### src/rtl/control_fsm_pkg.sv
// rtl/control_fsm_pkg.sv - shared types and constants for the multicycle control FSM
package control_fsm_pkg;

  typedef enum logic [3:0] {
    FETCH    = 4'd0,
    DECODE   = 4'd1,
    MEMADR   = 4'd2,
    MEMREAD  = 4'd3,
    MEMWB    = 4'd4,
    MEMWRITE = 4'd5,
    EXECUTER = 4'd6,
    EXECUTEI = 4'd7,
    ALUWB    = 4'd8,
    BRANCH   = 4'd9
  } state_t;

  localparam logic [1:0] OP_DP  = 2'b00;
  localparam logic [1:0] OP_MEM = 2'b01;
  localparam logic [1:0] OP_BR  = 2'b10;

  localparam logic [3:0] CMD_CMP = 4'b1010;

  localparam logic [3:0] COND_EQ = 4'b0000;
  localparam logic [3:0] COND_NE = 4'b0001;
  localparam logic [3:0] COND_CS = 4'b0010;
  localparam logic [3:0] COND_CC = 4'b0011;
  localparam logic [3:0] COND_MI = 4'b0100;
  localparam logic [3:0] COND_PL = 4'b0101;
  localparam logic [3:0] COND_VS = 4'b0110;
  localparam logic [3:0] COND_VC = 4'b0111;
  localparam logic [3:0] COND_HI = 4'b1000;
  localparam logic [3:0] COND_LS = 4'b1001;
  localparam logic [3:0] COND_GE = 4'b1010;
  localparam logic [3:0] COND_LT = 4'b1011;
  localparam logic [3:0] COND_GT = 4'b1100;
  localparam logic [3:0] COND_LE = 4'b1101;
  localparam logic [3:0] COND_AL = 4'b1110;
  localparam logic [3:0] COND_NV = 4'b1111;

endpackage

### src/rtl/control_fsm_cond_unit.sv
// rtl/control_fsm_cond_unit.sv - ARM condition-code evaluation against NZCV flags
module cond_unit
  import control_fsm_pkg::*;
(
  input  logic [3:0] Cond,
  input  logic [3:0] Flags,
  output logic       CondEx
);

  logic n, z, c, v;
  assign {n, z, c, v} = Flags;

  always_comb begin
    CondEx = 1'b0;
    case (Cond)
      COND_EQ: CondEx = z;
      COND_NE: CondEx = ~z;
      COND_CS: CondEx = c;
      COND_CC: CondEx = ~c;
      COND_MI: CondEx = n;
      COND_PL: CondEx = ~n;
      COND_VS: CondEx = v;
      COND_VC: CondEx = ~v;
      COND_HI: CondEx = c & ~z;
      COND_LS: CondEx = ~c | z;
      COND_GE: CondEx = ~(n ^ v);
      COND_LT: CondEx = n ^ v;
      COND_GT: CondEx = ~z & ~(n ^ v);
      COND_LE: CondEx = z | (n ^ v);
      COND_AL: CondEx = 1'b1;
      default: CondEx = 1'b0;
    endcase
  end

endmodule

### src/rtl/control_fsm.sv
// rtl/control_fsm.sv - multicycle ARM control FSM with condition latch and NZCV register
module control_fsm
  import control_fsm_pkg::*;
#(
  parameter logic [3:0] FLAG_RESET = 4'b0000
) (
  input  logic       clk,
  input  logic       reset,
  input  logic [1:0] Op,
  input  logic [5:0] Funct,
  input  logic [3:0] Rd,
  input  logic [3:0] Cond,
  input  logic [3:0] ALUFlags,
  input  logic [1:0] FlagW,
  output logic       ALUOp,
  output logic       IRWrite,
  output logic       AdrSrc,
  output logic       PCWrite,
  output logic       RegWrite,
  output logic       MemWrite,
  output logic [1:0] ALUSrcA,
  output logic [1:0] ALUSrcB,
  output logic [1:0] ResultSrc,
  output logic [3:0] Flags,
  output logic [3:0] State
);

  state_t     state_q, state_d;
  logic [3:0] flags_q, flags_d;
  logic       condexr_q, condexr_d;
  logic       cond_ex;

  logic ir_write, next_pc, reg_w, mem_w, branch;

  cond_unit u_cond (
    .Cond   (Cond),
    .Flags  (flags_q),
    .CondEx (cond_ex)
  );

  always_ff @(posedge clk) begin
    if (reset) begin
      state_q   <= FETCH;
      flags_q   <= FLAG_RESET;
      condexr_q <= 1'b0;
    end else begin
      state_q   <= state_d;
      flags_q   <= flags_d;
      condexr_q <= condexr_d;
    end
  end

  always_comb begin
    state_d = FETCH;
    case (state_q)
      FETCH: state_d = DECODE;
      DECODE: begin
        case (Op)
          OP_DP:   state_d = Funct[5] ? EXECUTEI : EXECUTER;
          OP_MEM:  state_d = MEMADR;
          OP_BR:   state_d = BRANCH;
          default: state_d = FETCH;
        endcase
      end
      MEMADR:   state_d = Funct[0] ? MEMREAD : MEMWRITE;
      MEMREAD:  state_d = MEMWB;
      EXECUTER,
      EXECUTEI: state_d = (Funct[4:1] == CMD_CMP) ? FETCH : ALUWB;
      default:  state_d = FETCH;
    endcase
  end

  always_comb begin
    ALUOp     = 1'b0;
    AdrSrc    = 1'b0;
    ALUSrcA   = 2'b00;
    ALUSrcB   = 2'b00;
    ResultSrc = 2'b00;
    ir_write  = 1'b0;
    next_pc   = 1'b0;
    reg_w     = 1'b0;
    mem_w     = 1'b0;
    branch    = 1'b0;
    case (state_q)
      FETCH: begin
        ALUSrcA   = 2'b01;
        ALUSrcB   = 2'b10;
        ResultSrc = 2'b10;
        ir_write  = 1'b1;
        next_pc   = 1'b1;
      end
      DECODE: begin
        ALUSrcA   = 2'b01;
        ALUSrcB   = 2'b10;
        ResultSrc = 2'b10;
      end
      MEMADR:   ALUSrcB = 2'b01;
      MEMREAD:  AdrSrc = 1'b1;
      MEMWB: begin
        ResultSrc = 2'b01;
        reg_w     = 1'b1;
      end
      MEMWRITE: begin
        AdrSrc = 1'b1;
        mem_w  = 1'b1;
      end
      EXECUTER: ALUOp = 1'b1;
      EXECUTEI: begin
        ALUSrcB = 2'b01;
        ALUOp   = 1'b1;
      end
      ALUWB:    reg_w = 1'b1;
      BRANCH: begin
        ALUSrcA   = 2'b10;
        ALUSrcB   = 2'b01;
        ResultSrc = 2'b10;
        branch    = 1'b1;
      end
      default: ;
    endcase
  end

  // The condition is frozen at DECODE so the instruction's own flag update cannot alter its writes.
  assign condexr_d = (state_q == DECODE) ? cond_ex : condexr_q;

  always_comb begin
    flags_d = flags_q;
    if ((state_q == EXECUTER || state_q == EXECUTEI) && condexr_q) begin
      if (FlagW[1]) flags_d[3:2] = ALUFlags[3:2];
      if (FlagW[0]) flags_d[1:0] = ALUFlags[1:0];
    end
  end

  assign IRWrite  = ir_write & ~reset;
  assign RegWrite = reg_w & condexr_q & ~reset;
  assign MemWrite = mem_w & condexr_q & ~reset;
  assign PCWrite  = (next_pc | ((branch | (reg_w & (Rd == 4'd15))) & condexr_q)) & ~reset;
  assign Flags    = flags_q;
  assign State    = state_q;

endmodule

### config.mk
export PLATFORM = ihp-sg13g2
export DESIGN_NAME = control_fsm
export DESIGN_NICKNAME = d
export VERILOG_FILES = /design/src/rtl/control_fsm_pkg.sv /design/src/rtl/control_fsm_cond_unit.sv /design/src/rtl/control_fsm.sv
export SDC_FILE = /design/constraint.sdc
export NUM_CORES = 1
export LEC_CHECK = 0
export BUFFER_PORTS_ARGS = -buffer_cell sg13g2_buf_4
export CAP_MARGIN = 20
export CORE_AREA = 18 18 81 84
export CTS_BUF_LIST = sg13g2_buf_8
export DETAILED_ROUTE_END_ITERATION = 8
export DIE_AREA = 0 0 99 102
export PLACE_DENSITY_LB_ADDON = 0.3
export REMOVE_ABC_BUFFERS = 1
export SYNTH_ARGS = -nofsm -noshare
export SYNTH_HDL_FRONTEND = slang
export SYNTH_SLANG_ARGS = --single-unit
### constraint.sdc
create_clock -name clk -period 1.74 [get_ports clk]
set_input_delay 0.348 -clock clk [delete_from_list [all_inputs] [get_ports clk]]
set_output_delay 0.348 -clock clk [all_outputs]
set_load 0.01 [all_outputs]
==> metrics.md, run 1 <==
| Metric | Value |
|---|---|
| Status | `complete, no violations` |
| # rows | `17` |
| Die H | `102 µm` |
| Max-fanout violation count | `0` |
| Total die area | `between 0.01 and 0.015 mm²` |
| Max clock buf depth | `2` |
| Fmax achieved | `0.733 GHz` |
| Pins Over Slew Limit | `0` |
| Arrival time at the worst endpoint | `1020 ps` |
| Worst setup EP type | `output pin` |
| Post-Place Setup Slack | `369 ps` |
| Setup skew after layout | `roughly 0.25 ps` |
| CTS buffer count | `3` |
| Period Utilization, post-route | `0.784` |
| Final count of negative-setup-slack endpoints | `0` |
| Syn. warnings | `1` |
| Post-synthesis sequential area ratio | `0.335` |
| Vias in the first global route | `819` |
| IR Drop Worst-Case VDD | `3.08 mV` |
| Placer Congestion | `between 0.4 and 0.5` |
| Top cells by area in the synthesized netlist | `dfrbpq_1 34%, a21oi_1 8.3%, nor2_1 5.5%, nand2b_1 4.8%, nand2_1 4.4%` |
| Slew headroom | `0.932` |
| Core area | `~0.0040 mm²` |
| Remaining Overflow, GRT | `0` |
| Final Total Pwr | `between 0.6 and 0.7 mW` |
| Yosys top cell area share | `0.335` |
| Clock-pin slew on the worst setup and hold paths | `about 20 ps` |
| Antenna violations before repair | `0` |
| Pwr per Cell Area | `303 mW/mm²` |
| Fillers | `roughly 250` |
| WL per Instance | `~22 µm` |
| Worst Max-Slew Pin Slew | `169 ps` |
| Leading area contributor after synthesis | `dfrbpq_1` |
| Worst setup SP type | `input pin` |
| P_leak | `around 130 nW` |
| Post-route cell area | `a little over 0.002 mm²` |
| Post CTS Setup Buffer Count | `0` |
| Hold Crit Class | `flip-flop to flip-flop` |
| N_diodes | `0` |
| R2R Setup Slk | `~740 ps` |
| Fin worst setup slack | `roughly 380 ps` |
| H-tree depth | `1` |
| Area grow syn2layout | `56.4%` |
| Final WL | `about 3400 µm` |
| CTS tree | `built` |
| Via-to-Cell Ratio | `between 5 and 6` |
| GRT Overall Usage | `0.0469` |
| Worst skew pair latency | `~120 ps` |
| Port bufs | `between 40 and 50` |
| Post-layout net count | `between 150 and 200` |
| Share of cells above drive strength 1 | `0.342` |
| Iteration-0 DRC Markers | `18` |
| FF-to-FF path depth | `5` |
| Post-Syn Area | `approximately 0.0013 mm²` |
| Clock Root Buffer | `buf_8` |
| Seq cells post-synth | `9` |
| Fin crit period | `about 1400 ps` |
| Max Cap Viol | `0` |
| Initial Util | `0.328` |
| Drt drc | `0` |
| DP Area | `0.00198 mm²` |
| First drt pass iteration count | `4` |
| CTS Sinks | `9` |
| Routed via count | `around 760` |
| Post-DP HPWL | `2940 µm` |
| Die width | `99 µm` |
| Critical Path RT | `between 1000 and 1500 ps` |
| Antenna Nets Post-Route | `0` |
| Hold_buf cts | `0` |
| CP Class | `input pin to output pin` |
| Synthesized area per cell | `about 13 µm²` |
| Resized Gates After CTS | `0` |
| Hold Violations, Final | `0` |
| Global-route wire length before repair | `5210 µm` |
| Largest net degree at the start of global routing | `9` |
| Post-synthesis cell count | `between 90 and 100` |
| Tapcells | `0` |
| Number of cells on the worst hold path | `2` |
| Setup TNS | `0 ps` |
| Top-Level Pins | `between 40 and 50` |
| RSZ-0062 raised after global routing | `no` |
| Worst-path fanout max | `1` |
| Distinct cells, synth | `29` |
-- power breakdown --
part           switching (mW)  internal, mW
Clock                  0.0532         0.128
Combinational          0.0615        0.0794
Sequential            0.00839         0.293
Total                   0.123         0.501
-- cells in the final DEF, fill, tap and decap left out, types with 4 or more instances in the layout --
| cell | Yosys | layout |
|---|---|---|
| buf_4 | 1 | 43 |
| a21oi_1 | 12 | 12 |
| nor2_1 | 10 | 10 |
| dfrbpq_1 | 9 | 9 |
| tiehi | 1 | 9 |
| nand2_1 | 8 | 8 |
| nand2b_1 | 7 | 7 |
| inv_1 | 5 | 6 |
| or2_1 | 6 | 6 |
| o21ai_1 | 5 | 5 |
| nor3_1 | 5 | 5 |
| buf_1 | 3 | 4 |
-- path summary, 6_finish.rpt --
check                start   endpoint
setup / recovery     Rd[0]    PCWrite
hold / removal    Flags[3]   Flags[3]
setup reg to reg  State[0]  condexr_q
hold reg to reg   Flags[3]   Flags[3]
-- critical path: stages --
cell and delay [ps]:
buf_4 60, and4_1 150, nand3_1 80, a21oi_1 90, a21oi_1 40, nor3_1 110, buf_4 130
-- registers in the layout, summed over array words and instances (netlist names) --
signal / cells
condexr_q: 1
Flags: 4
State: 4
-- logic make-up (layout without fill, tap and decap cells) --
logic type / after synthesis / in the layout / share of synthesized area
AO/OA/AOI/OAI: 18 / 18 / 0.125
other: 1 / 9 / 0.00552
flip-flops: 9 / 9 / 0.335
buffers and inverters: 10 / 56 / 0.0552
multiplexers: 3 / 3 / 0.0566
AND/OR/NAND/NOR: 53 / 53 / 0.378
XOR/XNOR: 4 / 4 / 0.0441
-- per-stage QoR --
stage | util | hold WS, ps | instances
floorplan | - | 320 | 101
global placement | 0.494 | 315 | 148
detailed placement | 0.494 | 335 | 148
CTS | 0.513 | 342 | 152
global route | 0.513 | 364 | 152
finish | 0.513 | 340 | 152
-- metal layers --
layer,routed length [µm],track usage
Metal5,0,0
Metal3,1140,0.0609
Metal2,2210,0.134
Metal4,11,0
-- Yosys cell counts (all sizes together) --
master / n
a21oi: 12
nor2: 12
dfrbpq: 9
nand2b: 9
nand2: 8
or2: 6
buf: 5
inv: 5
nor3: 5
o21ai: 5
nand3: 3
nor4: 3
xnor2: 3
and3: 2
mux2: 2
nor2b: 2
a22oi: 1
and2: 1
and4: 1
mux4: 1
or4: 1
tiehi: 1
xor2: 1
-- final cells by class --
class / instances / area (µm²) / area share
multi-input cells: 78 / 795 / 0.386
inverters: 5 / 27.2 / 0.0132
tie cells: 9 / 65.3 / 0.0317
repair buffers: 47 / 653 / 0.317
clock buffers: 3 / 70.8 / 0.0344
flip-flops and latches: 9 / 441 / 0.214
clock inverters: 1 / 5.44 / 0.00265
Note: power is estimated with default switching activity, not from simulation.
==> run 2, diff against run 1 <==
--- a/config.mk
+++ b/config.mk
@@ -5,6 +5,7 @@
 export SDC_FILE = /design/constraint.sdc
 export NUM_CORES = 1
 export LEC_CHECK = 0
+export ABC_AREA = 1
 export BUFFER_PORTS_ARGS = -buffer_cell sg13g2_buf_4
 export CAP_MARGIN = 20
 export CORE_AREA = 18 18 81 84
==> constraint.sdc (replaced) <==
create_clock -name clk -period 1.1 [get_ports clk]
set_input_delay 0.22 -clock clk [delete_from_list [all_inputs] [get_ports clk]]
set_output_delay 0.22 -clock clk [all_outputs]
set_load 0.01 [all_outputs]
==> run 2 against run 1 <==
Net effect: synthesized cell count grew 17%; clock skew grew 2.0 ps; flip-flop and latch count is the same; combinational power grew 84%; critical path depth shrank 1; synthesized area shrank 0.55%; sequential power grew 63%; routed wire length grew 5.5%; clock power grew 61%.
==> metrics.md, run 2 <==
| Metric | Value |
|---|---|
| Gate power share | `0.249` |
| Worst hold slack | `around 300 ps` |
| Fillers | `228` |
| Period Utilization, post-route | `0.990` |
| WL per Instance | `~20 µm` |
| Antenna Nets Post-Route | `0` |
| Total net switching power | `~0.23 mW` |
| Critical Path RT | `880 ps` |
| Syn. warnings | `1` |
| H-tree depth | `1` |
| Pwr per Cell Area | `~480 mW/mm²` |
| Yosys top cell area share | `0.337` |
| Die H | `roughly 100 µm` |
| R2R Setup Slk | `160 ps` |
| Final count of negative-setup-slack endpoints | `0` |
| Power Internal | `roughly 0.81 mW` |
| Synthesized area per cell | `~11 µm²` |
| Worst setup EP type | `output pin` |
| Setup skew after layout | `~2.2 ps` |
| Fmax achieved | `0.918 GHz` |
| Hold Crit Class | `input pin to flip-flop` |
| Core area | `~0.0040 mm²` |
| Footprint of the multi-input gates | `~760 µm²` |
| Post-route cell area | `around 0.0022 mm²` |
| Final WL | `around 3500 µm` |
| Seq cells post-synth | `9` |
| Most common cell after layout, fill and taps aside | `buf_4` |
| Post-synthesis sequential area ratio | `0.337` |
| Status | `complete, no violations` |
| CTS Sinks | `9` |
| Tapcells | `0` |
| Leading area contributor after synthesis | `dfrbpq_1` |
| Post-synthesis cell count | `115` |
| Worst Max-Slew Pin Slew | `between 200 and 250 ps` |
| Max-fanout violation count | `0` |
| Largest net degree at the start of global routing | `8` |
| Hold Violations, Final | `0` |
| Initial Util | `0.326` |
| Post-placement cell count | `around 170` |
| Final Total Pwr | `about 1.0 mW` |
| Die width | `99 µm` |
| Arrival time at the worst endpoint | `~870 ps` |
| Clk network pwr share | `0.280` |
| Pins Over Slew Limit | `0` |
| Global-route wire length before repair | `between 5000 and 6000 µm` |
| Slew headroom | `0.910` |
| Distinct cells, synth | `19` |
| Clock-pin slew on the worst setup and hold paths | `20 ps` |
| N_diodes | `0` |
| Top cells by area in the synthesized netlist | `dfrbpq_1 34%, nand2_1 11%, nand3_1 9.7%, inv_1 9.2%, a21oi_1 8.3%` |
| GRT Overall Usage | `0.0516` |
| Count leader, synth | `inv_1` |
| DP Area | `about 0.0020 mm²` |
| Commonest cells after routing, fill and taps aside | `43 x buf_4, 20 x inv_1, 20 x nand2_1` |
| Max clock buf depth | `2` |
| Share of cells above drive strength 1 | `0.399` |
| Post-DP HPWL | `between 3000 and 4000 µm` |
| Worst setup SP type | `flip-flop` |
| Global Route Metal3 Usage | `0.0680` |
| Antenna violations before repair | `0` |
| P_leak | `about 130 nW` |
| Worst skew pair latency | `roughly 120 ps` |
| IR Drop Worst-Case VDD | `just over 6 mV` |
| Placer Congestion | `between 0.5 and 0.6` |
| Top-Level Pins | `44` |
| Post-layout net count | `slightly above 200` |
| # rows | `17` |
| Total die area | `about 0.01 mm²` |
| Metal4 Use GR | `0` |
| Post-Syn Area | `0.00131 mm²` |
| CTS buffer count | `3` |
| Area grow syn2layout | `66.7%` |
| Via-to-Cell Ratio | `about 5` |
| Vias in the first global route | `901` |
| Fin crit period | `1090 ps` |
| Flop pwr share | `0.471` |
| Storage cell area | `448 µm²` |
| CP Class | `flip-flop to output pin` |
| Worst-path fanout max | `4` |
| Synth top cells by count | `22 x inv_1, 20 x nand2_1, 14 x nand3_1` |
| Iteration-0 DRC Markers | `38` |
| Ys flop type | `dfrbpq_1` |
| Post-Layout Cell Count | `178` |
| Clock Root Buffer | `buf_8` |
| GRT busiest layer | `Metal2` |
| Sw Ratio | `0.221` |
| First drt pass iteration count | `4` |
| Drt drc | `0` |
| Setup TNS | `0 ps` |
| Port bufs | `43` |
| Routed via count | `approximately 900` |
| CTS tree | `built` |
| RSZ-0062 raised after global routing | `yes` |
| Routing usage on Metal2 | `0.147` |
| Remaining Overflow, GRT | `0` |
| Max Cap Viol | `0` |
## run 2: cell count changes in the layout (fill, tap and decap cells not counted), sizes merged, moves of 3 or more
cell | before | now
nand2b | 9 | 2
inv | 6 | 25
buf | 50 | 55
xnor2 | 3 | 0
nor4 | 3 | 0
nand3 | 3 | 14
nand2 | 8 | 22
or2 | 6 | 0
## run 2: final timing paths
check / start / depth (start not counted) / end
max reg2reg: State[3] / 7 / State[2]
max: State[3] / 6 / AdrSrc
min: FlagW[1] / 3 / Flags[3]
min reg2reg: Flags[2] / 2 / Flags[2]
## run 2: per-layer routing
layer,routed length (µm),vias up
Metal3,1350,16
Metal2,2110,385
Metal5,0,-
Metal4,83,0
Metal1,-,495
## run 2: worst max-delay path, cell delays in order, from the launching register on
cell      delay [ps]
dfrbpq_2         190
buf_1             80
nor2_2            80
nand3_1          140
buf_1            120
nand2_1           50
buf_4             90
## run 2: what timing repair did
action | in CTS | in global routing
pin swaps | 0 | 5
setup buffers | 0 | 7
endpoints found under the setup margin | 5 | 6
hold buffers | 0 | 0
resized for setup | 3 | 12
endpoints found under the hold margin | 0 | 0
## run 2: cells by family after synthesis
family,synth area share
and+or+nand+nor,0.406
DFF,0.337
AOI/OAI and AO/OA,0.143
buffers and inverters,0.108
other,0.00555
## run 2: final cells by class
class | count | share of cell area
multi-input combinational | 80 | 0.349
timing repair buffer | 52 | 0.317
sequential | 9 | 0.205
inverter | 24 | 0.0641
clock buffer | 3 | 0.0324
tie | 9 | 0.0300
clock inverter | 1 | 0.00250
## run 2: power groups by stage
stage | combinational [mW] | clock [mW] | sequential, mW
6_report | 0.260 | 0.293 | 0.493
4_1_cts | 0.248 | 0.297 | 0.489
2_1_floorplan | 0.104 | 0 | 0.490
3_5_place_dp | 0.246 | 0 | 0.492
3_3_place_gp | 0.242 | 0 | 0.492
5_1_grt | 0.287 | 0.316 | 0.496
## run 2: per-stage QoR
stage | worst slack (ps) | utilization
floorplan | 146 | -
global placement | 117 | 0.498
detailed placement | 41.2 | 0.498
CTS | -4.87 | 0.520
global route | -42.5 | 0.544
finish | 10.6 | 0.544
==> run 3, diff against run 2 <==
--- a/config.mk
+++ b/config.mk
@@ -9,7 +9,7 @@
 export BUFFER_PORTS_ARGS = -buffer_cell sg13g2_buf_4
 export CAP_MARGIN = 20
 export CORE_AREA = 18 18 81 84
-export CTS_BUF_LIST = sg13g2_buf_8
+export CTS_BUF_LIST = sg13g2_buf_2
 export DETAILED_ROUTE_END_ITERATION = 8
 export DIE_AREA = 0 0 99 102
 export PLACE_DENSITY_LB_ADDON = 0.3
==> constraint.sdc (replaced) <==
create_clock -name clk -period 1.2 [get_ports clk]
set_input_delay 0.24 -clock clk [delete_from_list [all_inputs] [get_ports clk]]
set_output_delay 0.24 -clock clk [all_outputs]
set_load 0.01 [all_outputs]
==> run 3 against run 2 <==
Net effect: global-route usage up 0.11 points; register-to-register slack gained 90 ps; routed wire length rose by 1.9%; clock skew grew 0.53 ps; via count down 0.11%; critical path depth rose by 1; worst setup slack better by 9.1 ps; non-clock buffer count down 3; flip-flop and latch count is the same.
==> metrics.md, run 3 (synthesized netlist as in run 2, its figures left out) <==
| Metric | Value |
|---|---|
| Die width | `just under 100 µm` |
| Slowest stage cell, crit path | `dfrbpq_2` |
| Pins Over Slew Limit | `0` |
| Max clock buf depth | `2` |
| Fillers | `240` |
| Share of cells above drive strength 1 | `0.389` |
| CP max stage delay | `approximately 220 ps` |
| Total die area | `~0.010 mm²` |
| Drt drc | `0` |
| Crit-path cells | `inv_1 > nor2_2 > inv_2 > nor3_2 > nand3_1 > nand3b_1 > buf_4` |
| Most common cell after layout, fill and taps aside | `buf_4` |
| Remaining Overflow, GRT | `0` |
| Tapcells | `0` |
| CTS Sinks | `9` |
| CTS tree | `built` |
| Final WL | `approximately 3600 µm` |
| Period Utilization, post-route | `0.984` |
| First drt pass iteration count | `4` |
| Clock-pin slew on the worst setup and hold paths | `60 ps` |
| Commonest cells after routing, fill and taps aside | `43 x buf_4, 21 x inv_1, 20 x nand2_1` |
| Placer Congestion | `0.525` |
| Worst setup SP type | `flip-flop` |
| Core area | `between 0.004 and 0.005 mm²` |
| Setup skew after layout | `~2.8 ps` |
| Antenna violations before repair | `0` |
| Status | `complete, no violations` |
| Final count of negative-setup-slack endpoints | `0` |
| Via-to-Cell Ratio | `roughly 5.1` |
| Hold Crit Class | `input pin to flip-flop` |
| RSZ-0062 raised after global routing | `yes` |
| Antenna Nets Post-Route | `0` |
| CTS buffer count | `3` |
| Clock Root Buffer | `buf_2` |
| Footprint of the multi-input gates | `757 µm²` |
| Fmax achieved | `around 0.85 GHz` |
| Worst hold slack | `roughly 270 ps` |
| Initial Util | `0.326` |
| CP Class | `flip-flop to output pin` |
| Post-DP HPWL | `about 3000 µm` |
| Die H | `102 µm` |
| Port bufs | `43` |
| Worst Max-Slew Pin Slew | `213 ps` |
| N_diodes | `0` |
| IR Drop Worst-Case VDD | `6.99 mV` |
| Post-layout net count | `200` |
| Top-Level Pins | `44` |
| Fin crit period | `1180 ps` |
| Post-placement cell count | `166` |
| Vias in the first global route | `913` |
| Area grow syn2layout | `61.2%` |
| Buffers & Inverters on Critical Path | `3` |
| # rows | `17` |
| Worst-path fanout max | `4` |
| P_leak | `132 nW` |
| WL per Instance | `around 21 µm` |
| Critical Path RT | `roughly 960 ps` |
| Max-fanout violation count | `0` |
| Routed via count | `roughly 900` |
| Slew headroom | `0.915` |
| Largest net degree at the start of global routing | `8` |
| Global-route wire length before repair | `between 5000 and 6000 µm` |
| H-tree depth | `1` |
| Iteration-0 DRC Markers | `73` |
| Arrival time at the worst endpoint | `940 ps` |
| Hold Violations, Final | `0` |
| CP delay by family, top | `simple AND/OR/NAND/NOR gates` |
| Worst skew pair latency | `160 ps` |
| Pwr per Cell Area | `between 300 and 400 mW/mm²` |
| GRT Overall Usage | `0.0528` |
| Post-Layout Cell Count | `~180` |
| Max Cap Viol | `0` |
| Storage cell area | `448 µm²` |
| Worst setup EP type | `output pin` |
-- run 3: metrics by stage --
step / TNS (ps) / cell area [µm²] / power, mW / utilization / setup WS, ps
after detailed placement: 0 / 1990 / 0.673 / 0.496 / 147
after global routing: -65.5 / 2110 / 0.852 / 0.526 / -59.0
after global placement: 0 / 1990 / 0.671 / 0.496 / 171
final: 0 / 2110 / 0.805 / 0.526 / 19.8
after floorplan: 0 / 1360 / 0.545 / - / 226
after CTS: 0 / 2030 / 0.797 / 0.506 / 7.23
-- run 3: path summary, 6_finish.rpt --
kind | from | to | slack [ps] | depth (start not counted)
hold reg to reg | Flags[2] | Flags[2] | 340 | 2
setup / recovery | State[3] | PCWrite | 20 | 7
setup reg to reg | State[3] | State[0] | 250 | 5
hold / removal | FlagW[0] | Flags[0] | 270 | 3
-- run 3: cell type report --
class | instances | area share
clock buffers | 3 | 0.0129
multi-input cells | 80 | 0.359
inverters | 24 | 0.0654
clock inverters | 1 | 0.00258
repair buffers | 49 | 0.317
tie cells | 9 | 0.0310
flip-flops and latches | 9 | 0.213
-- run 3: tightest hold or removal path, stage by stage --
cell and delay (ps):
buf_4 60, nand2_2 50, a21oi_1 60
-- run 3: metal layers --
| layer | wire length, µm | global-route usage | share of wire |
|---|---|---|---|
| Metal2 | 2190 | 0.147 | 0.60 |
| Metal3 | 1360 | 0.0721 | 0.38 |
| Metal4 | 72 | 0 | 0.020 |
| Metal5 | 0 | 0 | 0 |
-- run 3: what timing repair did --
| item | CTS | global route |
|---|---|---|
| resized for setup | 1 | 12 |
| pin swaps | 0 | 5 |
| setup buffers | 0 | 5 |
| hold buffers | 0 | 0 |
| setup endpoints to repair | 3 | 6 |
-- run 3: where the power goes --
group / switching [mW] / internal [mW]
sequential: 0.0166 / 0.431
combinational: 0.112 / 0.121
clock: 0.0715 / 0.0524
